`config.mk`:
```
export PLATFORM = asap7
export DESIGN_NAME = fw_wishbone_sram_initiator_flat
export DESIGN_NICKNAME = d
export VERILOG_FILES = /design/src/rtl/fw_wishbone_sram_initiator_if.sv /design/src/rtl/fw_wishbone_sram_initiator.sv /design/src/flat_wrapper.sv
export SDC_FILE = /design/constraint.sdc
export NUM_CORES = 1
export LEC_CHECK = 0
export ABC_AREA = 0
export BUFFER_PORTS_ARGS = -buffer_cell BUFx2_ASAP7_75t_R
export CAP_MARGIN = 30
export CORE_ASPECT_RATIO = 0.6
export CORE_UTILIZATION = 32
export CORNER = BC
export DETAILED_ROUTE_END_ITERATION = 16
export PLACE_DENSITY = 0.64
export SETUP_SLACK_MARGIN = 30.0
export SYNTH_ARGS = -nofsm -noshare
export SYNTH_HDL_FRONTEND = slang
export SYNTH_SLANG_ARGS = --single-unit
```
`constraint.sdc`:
```
# times in ps, capacitances in fF
create_clock -name clock -period 466 [get_ports clock]
set_input_delay 93.2 -clock clock [delete_from_list [all_inputs] [get_ports clock]]
set_output_delay 93.2 -clock clock [all_outputs]
set_load 2 [all_outputs]
```
`src/rtl/fw_wishbone_sram_initiator_if.sv`:
```
// Command/response and Wishbone bus bundle for fw_wishbone_sram_initiator.
// master: the initiator side. slave: the command source / bus target side.
interface fw_wishbone_sram_initiator_if #(
   parameter int ADR_WIDTH = 32,
   parameter int DAT_WIDTH = 32
);
   localparam int SEL_WIDTH = DAT_WIDTH / 8;

   // command channel
   logic                 req_valid;
   logic                 req_ready;
   logic [ADR_WIDTH-1:0] req_adr;
   logic                 req_we;
   logic [DAT_WIDTH-1:0] req_dat;
   logic [SEL_WIDTH-1:0] req_sel;

   // response channel
   logic                 rsp_valid;
   logic                 rsp_ready;
   logic [DAT_WIDTH-1:0] rsp_dat;
   logic                 rsp_err;

   // Wishbone classic bus
   logic [ADR_WIDTH-1:0] wb_adr;
   logic [DAT_WIDTH-1:0] wb_dat_w;
   logic [DAT_WIDTH-1:0] wb_dat_r;
   logic                 wb_cyc;
   logic                 wb_stb;
   logic                 wb_we;
   logic [SEL_WIDTH-1:0] wb_sel;
   logic                 wb_ack;
   logic                 wb_err;

   modport master (
      input  req_valid, req_adr, req_we, req_dat, req_sel,
      input  rsp_ready,
      input  wb_dat_r, wb_ack, wb_err,
      output req_ready,
      output rsp_valid, rsp_dat, rsp_err,
      output wb_adr, wb_dat_w, wb_cyc, wb_stb, wb_we, wb_sel
   );

   modport slave (
      output req_valid, req_adr, req_we, req_dat, req_sel,
      output rsp_ready,
      output wb_dat_r, wb_ack, wb_err,
      input  req_ready,
      input  rsp_valid, rsp_dat, rsp_err,
      input  wb_adr, wb_dat_w, wb_cyc, wb_stb, wb_we, wb_sel
   );
endinterface

```
`src/rtl/fw_wishbone_sram_initiator.sv`:
```
// Single-outstanding Wishbone classic-cycle initiator.
// One accepted command becomes one Wishbone cycle; the result (read data or
// error) is returned on the response channel. All outputs are registered.
// Optional feature: define FW_WB_INITIATOR_TIMEOUT_EN to terminate a cycle
// with an error after TIMEOUT_CYCLES clocks without ack/err.
module fw_wishbone_sram_initiator #(
   parameter int ADR_WIDTH      = 32,
   parameter int DAT_WIDTH      = 32,
   parameter int TIMEOUT_CYCLES = 255
) (
   input logic                          clock,
   input logic                          reset_n,
   fw_wishbone_sram_initiator_if.master bus
);
   localparam int SEL_WIDTH = DAT_WIDTH / 8;

   typedef enum logic [1:0] {IDLE = 2'd0, CYCLE = 2'd1, RESP = 2'd2} state_t;

   state_t               state_q, state_d;
   logic                 req_ready_q, req_ready_d;
   logic                 rsp_valid_q, rsp_valid_d;
   logic [DAT_WIDTH-1:0] rsp_dat_q, rsp_dat_d;
   logic                 rsp_err_q, rsp_err_d;
   logic                 cyc_q, cyc_d;        // drives both cyc and stb
   logic                 wb_we_q, wb_we_d;
   logic [ADR_WIDTH-1:0] wb_adr_q, wb_adr_d;
   logic [DAT_WIDTH-1:0] wb_dat_w_q, wb_dat_w_d;
   logic [SEL_WIDTH-1:0] wb_sel_q, wb_sel_d;
   logic                 tmo_hit;             // terminal count reached this clock

`ifdef FW_WB_INITIATOR_TIMEOUT_EN
   localparam int CNT_RAW = $clog2(TIMEOUT_CYCLES + 1);
   localparam int CNT_W   = (CNT_RAW < 8) ? 8 : ((CNT_RAW > 32) ? 32 : CNT_RAW);

   logic [CNT_W-1:0] tmo_cnt_q, tmo_cnt_d, tmo_cnt_inc;

   assign tmo_cnt_inc = tmo_cnt_q + CNT_W'(1);
   assign tmo_hit     = (state_q == CYCLE) && (tmo_cnt_inc == CNT_W'(TIMEOUT_CYCLES));

   // Counter sits at zero outside a cycle and counts every clock spent waiting.
   always_comb begin
      tmo_cnt_d = '0;
      if (state_q == CYCLE) tmo_cnt_d = tmo_cnt_inc;
   end

   // Timeout counter register.
   always_ff @(posedge clock or negedge reset_n) begin
      if (!reset_n) tmo_cnt_q <= '0;
      else          tmo_cnt_q <= tmo_cnt_d;
   end
`else
   assign tmo_hit = 1'b0;
`endif

   // Next-state and next-output logic; err beats ack, ack beats timeout.
   always_comb begin
      state_d     = state_q;
      req_ready_d = req_ready_q;
      rsp_valid_d = rsp_valid_q;
      rsp_dat_d   = rsp_dat_q;
      rsp_err_d   = rsp_err_q;
      cyc_d       = cyc_q;
      wb_we_d     = wb_we_q;
      wb_adr_d    = wb_adr_q;
      wb_dat_w_d  = wb_dat_w_q;
      wb_sel_d    = wb_sel_q;
      case (state_q)
         IDLE: begin
            req_ready_d = 1'b1;
            if (bus.req_valid && req_ready_q) begin
               wb_adr_d    = bus.req_adr;
               wb_we_d     = bus.req_we;
               wb_dat_w_d  = bus.req_we ? bus.req_dat : '0;
               wb_sel_d    = bus.req_sel;
               cyc_d       = 1'b1;
               req_ready_d = 1'b0;
               state_d     = CYCLE;
            end
         end
         CYCLE: begin
            if (bus.wb_err || (!bus.wb_ack && tmo_hit)) begin
               cyc_d       = 1'b0;
               rsp_err_d   = 1'b1;
               rsp_dat_d   = '0;
               rsp_valid_d = 1'b1;
               state_d     = RESP;
            end else if (bus.wb_ack) begin
               cyc_d       = 1'b0;
               rsp_err_d   = 1'b0;
               rsp_dat_d   = wb_we_q ? '0 : bus.wb_dat_r;
               rsp_valid_d = 1'b1;
               state_d     = RESP;
            end
         end
         RESP: begin
            // ready comes back only one clock after the handshake
            if (bus.rsp_ready) begin
               rsp_valid_d = 1'b0;
               req_ready_d = 1'b1;
               state_d     = IDLE;
            end
         end
         default: state_d = IDLE;
      endcase
   end

   // State and registered outputs; reset drops cyc/stb and any pending response.
   always_ff @(posedge clock or negedge reset_n) begin
      if (!reset_n) begin
         state_q     <= IDLE;
         req_ready_q <= 1'b0;
         rsp_valid_q <= 1'b0;
         rsp_dat_q   <= '0;
         rsp_err_q   <= 1'b0;
         cyc_q       <= 1'b0;
         wb_we_q     <= 1'b0;
         wb_adr_q    <= '0;
         wb_dat_w_q  <= '0;
         wb_sel_q    <= '0;
      end else begin
         state_q     <= state_d;
         req_ready_q <= req_ready_d;
         rsp_valid_q <= rsp_valid_d;
         rsp_dat_q   <= rsp_dat_d;
         rsp_err_q   <= rsp_err_d;
         cyc_q       <= cyc_d;
         wb_we_q     <= wb_we_d;
         wb_adr_q    <= wb_adr_d;
         wb_dat_w_q  <= wb_dat_w_d;
         wb_sel_q    <= wb_sel_d;
      end
   end

   assign bus.req_ready = req_ready_q;
   assign bus.rsp_valid = rsp_valid_q;
   assign bus.rsp_dat   = rsp_dat_q;
   assign bus.rsp_err   = rsp_err_q;
   assign bus.wb_cyc    = cyc_q;
   assign bus.wb_stb    = cyc_q;
   assign bus.wb_we     = wb_we_q;
   assign bus.wb_adr    = wb_adr_q;
   assign bus.wb_dat_w  = wb_dat_w_q;
   assign bus.wb_sel    = wb_sel_q;
endmodule

```
`src/flat_wrapper.sv`:
```
// flat-port wrapper written by rule: the top's interface ports become plain ports
module fw_wishbone_sram_initiator_flat 
#(
   parameter int ADR_WIDTH      = 32,
   parameter int DAT_WIDTH      = 32,
   parameter int TIMEOUT_CYCLES = 255
)
  (clock, reset_n, bus_req_valid, bus_req_adr, bus_req_we, bus_req_dat, bus_req_sel, bus_rsp_ready, bus_wb_dat_r, bus_wb_ack, bus_wb_err, bus_req_ready, bus_rsp_valid, bus_rsp_dat, bus_rsp_err, bus_wb_adr, bus_wb_dat_w, bus_wb_cyc, bus_wb_stb, bus_wb_we, bus_wb_sel);
  fw_wishbone_sram_initiator_if #(.ADR_WIDTH(ADR_WIDTH), .DAT_WIDTH(DAT_WIDTH)) bus_i ();
  input logic clock;
  input logic reset_n;
  input wire logic [$bits(bus_i.req_valid)-1:0] bus_req_valid;
  input wire logic [$bits(bus_i.req_adr)-1:0] bus_req_adr;
  input wire logic [$bits(bus_i.req_we)-1:0] bus_req_we;
  input wire logic [$bits(bus_i.req_dat)-1:0] bus_req_dat;
  input wire logic [$bits(bus_i.req_sel)-1:0] bus_req_sel;
  input wire logic [$bits(bus_i.rsp_ready)-1:0] bus_rsp_ready;
  input wire logic [$bits(bus_i.wb_dat_r)-1:0] bus_wb_dat_r;
  input wire logic [$bits(bus_i.wb_ack)-1:0] bus_wb_ack;
  input wire logic [$bits(bus_i.wb_err)-1:0] bus_wb_err;
  output wire logic [$bits(bus_i.req_ready)-1:0] bus_req_ready;
  output wire logic [$bits(bus_i.rsp_valid)-1:0] bus_rsp_valid;
  output wire logic [$bits(bus_i.rsp_dat)-1:0] bus_rsp_dat;
  output wire logic [$bits(bus_i.rsp_err)-1:0] bus_rsp_err;
  output wire logic [$bits(bus_i.wb_adr)-1:0] bus_wb_adr;
  output wire logic [$bits(bus_i.wb_dat_w)-1:0] bus_wb_dat_w;
  output wire logic [$bits(bus_i.wb_cyc)-1:0] bus_wb_cyc;
  output wire logic [$bits(bus_i.wb_stb)-1:0] bus_wb_stb;
  output wire logic [$bits(bus_i.wb_we)-1:0] bus_wb_we;
  output wire logic [$bits(bus_i.wb_sel)-1:0] bus_wb_sel;
  assign bus_i.req_valid = bus_req_valid;
  assign bus_i.req_adr = bus_req_adr;
  assign bus_i.req_we = bus_req_we;
  assign bus_i.req_dat = bus_req_dat;
  assign bus_i.req_sel = bus_req_sel;
  assign bus_i.rsp_ready = bus_rsp_ready;
  assign bus_i.wb_dat_r = bus_wb_dat_r;
  assign bus_i.wb_ack = bus_wb_ack;
  assign bus_i.wb_err = bus_wb_err;
  assign bus_req_ready = bus_i.req_ready;
  assign bus_rsp_valid = bus_i.rsp_valid;
  assign bus_rsp_dat = bus_i.rsp_dat;
  assign bus_rsp_err = bus_i.rsp_err;
  assign bus_wb_adr = bus_i.wb_adr;
  assign bus_wb_dat_w = bus_i.wb_dat_w;
  assign bus_wb_cyc = bus_i.wb_cyc;
  assign bus_wb_stb = bus_i.wb_stb;
  assign bus_wb_we = bus_i.wb_we;
  assign bus_wb_sel = bus_i.wb_sel;
  fw_wishbone_sram_initiator #(.ADR_WIDTH(ADR_WIDTH), .DAT_WIDTH(DAT_WIDTH), .TIMEOUT_CYCLES(TIMEOUT_CYCLES)) u_core (.clock(clock), .reset_n(reset_n), .bus(bus_i));
endmodule
```
==> flow_metrics.py, run 1 <==
metrics = {
    "power": {
        "p_seq_frac": 0.342,
        "power_density_nw_per_um2": 18700,
        "swShare": 0.396,
        "power.leakage_nw": 41.6,
        "peakVddDrop_uv": 5470,
        "combPwrFrac": 0.560,
        "p_switching_mw": 0.734,
        "power.share.clock": 0.098,
        "p_int_mw": 1.12,
    },
    "cts": {
        "clk_path_buf_depth": 2,
        "cts_hold_buf": 0,
        "cts.repair.resized": 0,
        "cts_buffers": 9,
        "cts_setup_buffers": 0,
        "clk_pin_slew_ps": 22,
        "root_buffer": "BUFx4",
        "cts_tree": "built",
        "numClockSinks": 107,
        "h-tree-depth": 3,
        "insertion_delay_ps": 50,
    },
    "synth": {
        "synth_area_leader_cell": "DFFASRHQNx1",
        "syn_area_um2": 78.8,
        "yosysTopAreaCellShare": 0.515,
        "synth_area_leaders": "DFFASRHQNx1 51%, AO31x2 9.5%, AO21x1 7.7%",
        "yosys_warnings": 1,
        "yosysSeqAreaShare": 0.515,
        "ys_ff_latch": 107,
        "async_reset_ff_frac": 1.00,
        "avgSynthCellArea_um2": 0.151,
        "ys.flop_type": "DFFASRHQNx1",
        "synthCells": 521,
        "synth.most_common_cell": "INVx1",
        "synth_common_cells": "108 x INVx1, 107 x DFFASRHQNx1, 69 x AO21x1",
        "synth_cell_type_count": 22,
    },
    "placement": {
        "place_ws_ps": 183,
        "hpwl_um": 1460,
        "routabilityCongestion": 0.543,
        "port_buffers": 212,
    },
    "timing": {
        "finalCriticalPeriod_ps": 287,
        "clock_skew_ps": 2.94,
        "min_period_over_period": 0.616,
        "setup_viol_count_final": 0,
        "hold_viol": 0,
        "worstMarginPinSlew_ps": 210,
        "max-slew-margin-rel": 0.343,
        "finalSetupTns_ps": 0,
        "drv_slew": 0,
        "worst_slack_ps": 179,
        "rsz0062_at_grt": "no",
        "max_freq_mhz": 3490,
    },
    "worst_setup_path": {
        "required_ps": 505,
        "worstSetupPathType": "flip-flop to flip-flop",
        "cp_max_fo": 45,
        "worstSetupStartpointType": "flip-flop",
        "cp.arrival_ps": 326,
        "setup.worst_path.end_class": "flip-flop",
        "slowest_stage": "OR4x1",
        "critPathMaxStageDelay_ps": 89,
        "cp_cell_sequence": "INVx3 -> OR4x1 -> BUFx6f -> NAND2x1",
    },
    "detailed_routing": {
        "drt_iter0_markers": 170,
        "drcViolationCount": 0,
        "drt_wl_total_um": 2090,
        "first_pass_iters": 4,
        "wl_m4_um": 330,
        "wl_per_cell_um": 2.33,
        "drt-vias-per-instance": 6.97,
        "m3_length_um": 803,
        "final_antenna_net_count": 0,
        "drt-m2-wl_um": 860,
        "dr_total_vias": 6241,
    },
    "final_layout": {
        "fin_nets": 911,
        "drive_gt1_frac": 0.378,
        "utilization": 0.414,
        "areaGrowthSynthToFinish_pct": 26.0,
        "antennaDiodeCount": 0,
        "multi_input_area_um2": 28.7,
        "nFillCells": 1221,
        "layout.area.seq_um2": 40.6,
    },
    "grt": {
        "grt_pass1_wl_um": 3160,
        "grt_usage": 0.0803,
        "grt_overflow": 0,
        "grt_start_max_net_pins": 107,
        "first_global_vias": 5603,
    },
    "floorplanning": {
        "initial_utilization": 0.328,
        "die_area_um2": 315,
        "fp-row-count": 44,
        "die_x_um": 22.3,
        "die_h_um": 14.2,
        "boundaryPins": 213,
        "coreArea_um2": 240,
    },
    "hold_path": {
        "hold_class": "flip-flop to flip-flop",
    },
    "job": {
        "cap_violations": 0,
    },
    "run_status": {
        "outcome": "complete, no violations",
    },
}
-- power by group through the flow --
stage               sequential, mW  combinational, mW  clock, mW
floorplan                    0.641              0.805          0
global placement             0.643               1.04          0
detailed placement           0.646               1.04          0
CTS                          0.635               1.05      0.186
global route                 0.642               1.09      0.196
finish                       0.635               1.04      0.182
-- cell type report --
type / count / share of cell area
Sequential cell: 107 / 0.409
Tap cell: 88 / 0.0259
Tie cell: 107 / 0.0472
Clock inverter: 2 / 0.00147
Inverter: 110 / 0.0489
Multi-Input combinational cell: 249 / 0.289
Clock buffer: 12 / 0.0135
Timing Repair Buffer: 220 / 0.165
-- worst paths after layout --
check / startpoint / end / slack, ps / cells past startpoint
worst max register to register: u_core.state_q[0] / u_core.state_q[0] / 179 / 4
worst min-delay path: u_core.bus.rsp_valid / u_core.bus.rsp_valid / 41 / 1
worst min register to register: u_core.bus.rsp_valid / u_core.bus.rsp_valid / 41 / 1
worst max-delay path: u_core.state_q[0] / u_core.state_q[0] / 179 / 4
min in group asynchronous: reset_n / u_core.bus.rsp_dat[31] / 73 / 1
max in group asynchronous: reset_n / u_core.bus.wb_adr[14] / 302 / 2
-- layout by cell type (no fill, tap or decap) --
cell         instances
BUFx2              213
INVx1              108
DFFASRHQNx1        107
TIEHIx1            107
AO21x1              69
AND4x1              37
OA21x2              34
AND3x1              33
AO31x2              32
AND5x1              32
BUFx4                9
BUFx6f               4
BUFx3                4
INVx3                3
OR3x1                3
NAND2x1              2
AO32x1               2
BUFx8                2
INVx2                1
OR4x1                1
AND2x2               1
OR2x2                1
NAND3x2              1
OAI21x1              1
-- cells by family after synthesis --
kind of cell,after synthesis,share of synthesized area
buffers and inverters,164,0.120
AOI/OAI and AO/OA,138,0.220
and+or+nand+nor,111,0.145
DFF,107,0.515
other,1,0.000555
-- critical path: cells and delay by family (launching register included) --
kind | cells | cell delay [ps]
buf+inv | 2 | 87
flops | 1 | 60
simple gates | 2 | 108
-- through the flow --
stage / cell area, um2 / total power [mW] / hold WS, ps / std cells
floorplan: 83.4 / 1.45 / 37.1 / 627
global placement: 97.8 / 1.68 / 40.8 / 881
detailed placement: 97.8 / 1.69 / 39.6 / 881
CTS: 99.3 / 1.87 / 40.3 / 895
global route: 99.3 / 1.92 / 41.6 / 895
finish: 99.3 / 1.86 / 40.7 / 895
-- flip-flops by register name, indices dropped and copies added, names as in the netlist --
name and flops:
u_core.bus.wb_sel 4, u_core.bus.wb_cyc 1, u_core.bus.rsp_valid 1, u_core.bus.req_ready 1, u_core.state_q 2, u_core.bus.wb_we 1, u_core.bus.wb_adr 32, u_core.bus.wb_dat_w 32
u_core.bus.rsp_dat 32, u_core.bus.rsp_err 1
-- metal layers --
| metal | track usage | part of all wire |
|---|---|---|
| M7 | 0 | 0 |
| M6 | 0 | 0 |
| M5 | 0.0231 | 0.045 |
| M4 | 0.0473 | 0.16 |
| M3 | 0.124 | 0.38 |
| M2 | 0.203 | 0.41 |
Note: power is estimated with default switching activity, not from simulation.
==> run 2, diff against run 1 <==
- clock period: 466 -> 275 ps (I/O delays scaled with it)
==> run 2 against run 1 <==
Effect of this change: sequential cell count unchanged; die area stayed put; non-clock buffer count increased by 12; clock power is 100% higher; critical path type is now flip-flop to primary output; critical endpoint is now bus_wb_we.
==> flow_metrics.py, run 2 (same netlist as run 1, synthesis figures left out) <==
metrics = {
    "cts": {
        "clk_pin_slew_ps": 25,
        "numClockSinks": 107,
        "cts_tree": "built",
        "cts_setup_buffers": 0,
        "insertion_delay_ps": 50,
        "cts_hold_buf": 0,
        "h-tree-depth": 3,
        "cts_buffers": 9,
        "clk_path_buf_depth": 2,
        "root_buffer": "BUFx4",
        "cts.repair.resized": 0,
    },
    "detailed_routing": {
        "drt-vias-per-instance": 6.92,
        "drcViolationCount": 0,
        "drt_wl_total_um": 2130,
        "drt_iter0_markers": 134,
        "first_pass_iters": 4,
        "dr_total_vias": 6293,
        "final_antenna_net_count": 0,
        "wl_per_cell_um": 2.34,
    },
    "timing": {
        "clock_skew_ps": 3.29,
        "max_freq_mhz": 4380,
        "worstMarginPinSlew_ps": 153,
        "hold_viol": 0,
        "min_period_over_period": 0.831,
        "finalSetupTns_ps": 0,
        "rsz0062_at_grt": "no",
        "setup_viol_count_final": 0,
        "max-slew-margin-rel": 0.523,
        "drv_slew": 0,
        "finalCriticalPeriod_ps": 229,
    },
    "worst_setup_path": {
        "critPathMaxStageDelay_ps": 79,
        "cp_max_fo": 15,
        "critPathBufInv": 2,
        "setup.worst_path.end_class": "primary output",
        "r2r_start": "u_core.state_q[0]",
        "cp_cell_sequence": "INVx1 -> BUFx2",
        "required_ps": 220,
        "r2r_cells": 4,
        "timing.rr.end": "u_core.bus.rsp_dat[30]",
        "slowest_stage": "DFFASRHQNx1",
        "worstSetupStartpointType": "flip-flop",
        "cp.arrival_ps": 174,
        "cp_top_family": "flip-flops",
        "rrSetupSlack_ps": 64,
        "worstSetupPathType": "flip-flop to primary output",
    },
    "power": {
        "power.leakage_nw": 43.4,
        "report.power.total_mw": 3.24,
        "power_density_nw_per_um2": 32000,
        "peakVddDrop_uv": 5970,
    },
    "job": {
        "cap_violations": 0,
    },
    "placement": {
        "hpwl_um": 1540,
        "port_buffers": 212,
        "routabilityCongestion": 0.560,
    },
    "hold_path": {
        "hold_class": "input pin to asynchronous set/reset pin",
    },
    "floorplanning": {
        "die_area_um2": 315,
        "initial_utilization": 0.328,
        "die_h_um": 14.2,
        "coreArea_um2": 240,
        "die_x_um": 22.3,
        "boundaryPins": 213,
        "fp-row-count": 44,
    },
    "final_layout": {
        "multi_input_area_um2": 28.7,
        "layout_commonest_cell": "BUFx2",
        "areaGrowthSynthToFinish_pct": 28.2,
        "nFillCells": 1224,
        "antennaDiodeCount": 0,
        "layout.area.seq_um2": 40.6,
        "final_cell_mix": "214 x BUFx2, 108 x INVx1, 107 x DFFASRHQNx1, 107 x TIEHIx1, 69 x AO21x1",
        "fin_nets": 923,
        "drive_gt1_frac": 0.389,
    },
    "grt": {
        "grt_pass1_wl_um": 3200,
        "grt_start_max_net_pins": 58,
        "grt_overflow": 0,
        "first_global_vias": 5673,
        "grtUsagem4": 0.0470,
        "gr-usage-m3": 0.127,
        "use_m2": 0.208,
        "grt_usage": 0.0815,
        "busiest_layer": "M2",
    },
    "run_status": {
        "outcome": "complete, no violations",
    },
}
## run 2: cell types whose count changed in the layout (fill, tap and decap cells not counted)
cell,change
BUFx12,+3
BUFx2,+1
BUFx3,+8
BUFx6f,+4
BUFx8,-2
INVx3,-1
INVx5,+1
## run 2: through the flow
step                      utilization  cell area, um2  cells  worst slack [ps]  hold WS (ps)
after global routing            0.421             101    909              36.0          15.5
final                           0.421             101    909              46.5          16.3
after global placement          0.413            99.1    893              75.3          38.8
after floorplan                     -            83.4    627               108          37.1
after CTS                       0.421             101    909              40.6          16.9
after detailed placement        0.413            99.1    893              73.9          38.7
## run 2: cell type report
| cell class | count | share of cell area |
|---|---|---|
| tap | 88 | 0.0254 |
| timing repair buffer | 232 | 0.175 |
| clock buffer | 14 | 0.0175 |
| tie | 107 | 0.0463 |
| inverter | 110 | 0.0481 |
| multi-input combinational | 249 | 0.284 |
| clock inverter | 2 | 0.00173 |
| sequential | 107 | 0.402 |
## run 2: worst max-delay path by stage
stage	slack, ps	endpoint	cells past startpoint	start
after global placement	75	u_core.state_q[0]	5	bus_req_valid
final	46	bus_wb_we	2	u_core.bus.wb_we
after detailed placement	74	u_core.state_q[0]	5	bus_req_valid
after CTS	41	bus_wb_we	2	u_core.bus.wb_we
after floorplan	108	u_core.bus.rsp_dat[18]	5	bus_wb_err
after global routing	36	bus_wb_we	2	u_core.bus.wb_we
## run 2: per-layer routing
layer | vias to the layer above | wire (um)
M1 | 2266 | -
M2 | 3408 | 916
M3 | 492 | 833
M4 | 127 | 286
M5 | 0 | 91
M6 | 0 | 0
M7 | - | 0
## run 2: where the power goes
group / leakage [nW] / total [mW] / switching, mW / internal (mW)
Clock: 1.59 / 0.364 / 0.198 / 0.166
Combinational: 29.6 / 1.78 / 0.961 / 0.823
Sequential: 12.2 / 1.09 / 0.104 / 0.984
## run 2: worst reg2reg max path, stage by stage, from the launching register on
cell	delay, ps
DFFASRHQNx1	62
INVx3	16
BUFx3	37
AO31x2	67
OA21x2	16
==> run 3, diff against run 2 <==
- clock period: 275 -> 220 ps (I/O delays scaled with it)
==> run 3 against run 2 <==
Effect of this change: sequential cell count is the same; first-iteration DRC count increased by 46%; register-to-register slack got worse by 33 ps; clock power is 13% higher.
==> flow_metrics.py, run 3 (same netlist as run 1, synthesis figures left out) <==
metrics = {
    "final_layout": {
        "final_area_um2": 104,
        "multi_input_area_um2": 29.1,
        "final_cell_mix": "214 x BUFx2, 107 x DFFASRHQNx1, 107 x TIEHIx1",
        "fin_nets": 933,
        "layout_commonest_cell": "BUFx2",
        "nFillCells": 1240,
        "areaGrowthSynthToFinish_pct": 31.4,
        "antennaDiodeCount": 0,
        "drive_gt1_frac": 0.400,
        "layout.area.seq_um2": 40.6,
    },
    "timing": {
        "finalSetupTns_ps": 0,
        "finalCriticalPeriod_ps": 189,
        "max-slew-margin-rel": 0.627,
        "clock_skew_ps": 3.45,
        "worst_slack_ps": 31.0,
        "rsz0062_at_grt": "yes",
        "hold_viol": 0,
        "min_period_over_period": 0.859,
        "worstMarginPinSlew_ps": 119,
        "setup_viol_count_final": 0,
        "max_freq_mhz": 5290,
        "drv_slew": 0,
        "holdWs_ps": 5.50,
    },
    "floorplanning": {
        "fp-row-count": 44,
        "die_area_um2": 315,
        "boundaryPins": 213,
        "coreArea_um2": 240,
        "initial_utilization": 0.328,
        "die_h_um": 14.2,
        "die_x_um": 22.3,
    },
    "detailed_routing": {
        "final_antenna_net_count": 0,
        "first_pass_iters": 4,
        "drt_iter0_markers": 196,
        "drt-vias-per-instance": 7.04,
        "drcViolationCount": 0,
        "drt_wl_total_um": 2180,
        "wl_per_cell_um": 2.38,
        "dr_total_vias": 6460,
    },
    "cts": {
        "cts_buffers": 9,
        "cts_tree": "built",
        "insertion_delay_ps": 50,
        "clk_pin_slew_ps": 22,
        "numClockSinks": 107,
        "root_buffer": "BUFx4",
        "clk_path_buf_depth": 2,
        "h-tree-depth": 3,
    },
    "placement": {
        "routabilityCongestion": 0.546,
        "hpwl_um": 1470,
        "port_buffers": 212,
        "place_ws_ps": 33.9,
        "dpl_cell_area_um2": 99.0,
    },
    "worst_setup_path": {
        "critPathMaxStageDelay_ps": 45,
        "worstSetupStartpointType": "flip-flop",
        "cp-startpoint": "u_core.state_q[1]",
        "cp_max_fo": 25,
        "cp.arrival_ps": 234,
        "cp_cell_sequence": "BUFx6f -> BUFx3 -> INVx2 -> OR4x1 -> BUFx3 -> AO21x1",
        "critPathBufInv": 4,
        "cp_top_family": "buffers and inverters",
        "cp_common_cell": "BUFx3",
        "r2r_start": "u_core.state_q[1]",
        "required_ps": 265,
        "worstSetupPathType": "flip-flop to flip-flop",
        "slowest_stage": "DFFASRHQNx1",
        "setup.worst_path.end_class": "flip-flop",
    },
    "grt": {
        "grt_start_max_net_pins": 97,
        "grt_overflow": 0,
        "grt_usage": 0.0814,
        "grt_pass1_wl_um": 3190,
        "first_global_vias": 5699,
    },
    "power": {
        "peakVddDrop_uv": 10000,
        "power.leakage_nw": 47.0,
        "power_density_nw_per_um2": 40400,
    },
    "run_status": {
        "outcome": "complete, no violations",
    },
    "job": {
        "cap_violations": 0,
    },
    "hold_path": {
        "hold_class": "input pin to asynchronous set/reset pin",
    },
}
[run 3: routing by layer]
metal / routed length [um] / track usage / up-vias
M7: 0 / 0 / -
M6: 0 / 0 / 0
M5: 91 / 0.0217 / 2
M4: 295 / 0.0451 / 121
M3: 842 / 0.122 / 521
M2: 954 / 0.215 / 3531
M1: - / - / 2285
[run 3: where the power goes]
group	switching, mW	total (mW)	internal, mW
clock network	0.234	0.413	0.179
logic	1.26	2.42	1.17
registers	0.118	1.35	1.23
total	1.61	4.18	2.57
[run 3: cell type report]
class / instances / area share
Tie cell: 107 / 0.0452
Clock inverter: 1 / 0.000704
Sequential cell: 107 / 0.392
Multi-Input combinational cell: 249 / 0.281
Clock buffer: 14 / 0.0155
Inverter: 110 / 0.0472
Tap cell: 88 / 0.0248
Timing Repair Buffer: 242 / 0.194
[run 3: final timing paths]
path	slack, ps	to	cells after the start
setup / recovery	31	u_core.bus.wb_dat_w[20]	6
hold / removal	6	u_core.bus.rsp_dat[4]	2
setup reg to reg	31	u_core.bus.wb_dat_w[20]	6
hold reg to reg	43	u_core.bus.rsp_valid	1
max in group asynchronous	145	u_core.bus.wb_adr[7]	3
min in group clock	10	u_core.bus.rsp_err	2
[run 3: what timing repair did]
action                                  CTS  global route
endpoints found under the setup margin    2            83
gates cloned                              3             3
setup buffers                             5             3
hold buffers                              1             0
gates resized for setup                   8            10
endpoints found under the hold margin     9             0
pin swaps                                 0             2
[run 3: through the flow]
step,power [mW],std cells,utilization
2_1_floorplan,3.06,627,-
3_3_place_gp,3.62,888,0.413
3_5_place_dp,3.63,888,0.413
4_1_cts,4.11,912,0.425
5_1_grt,4.33,918,0.432
6_report,4.18,918,0.432
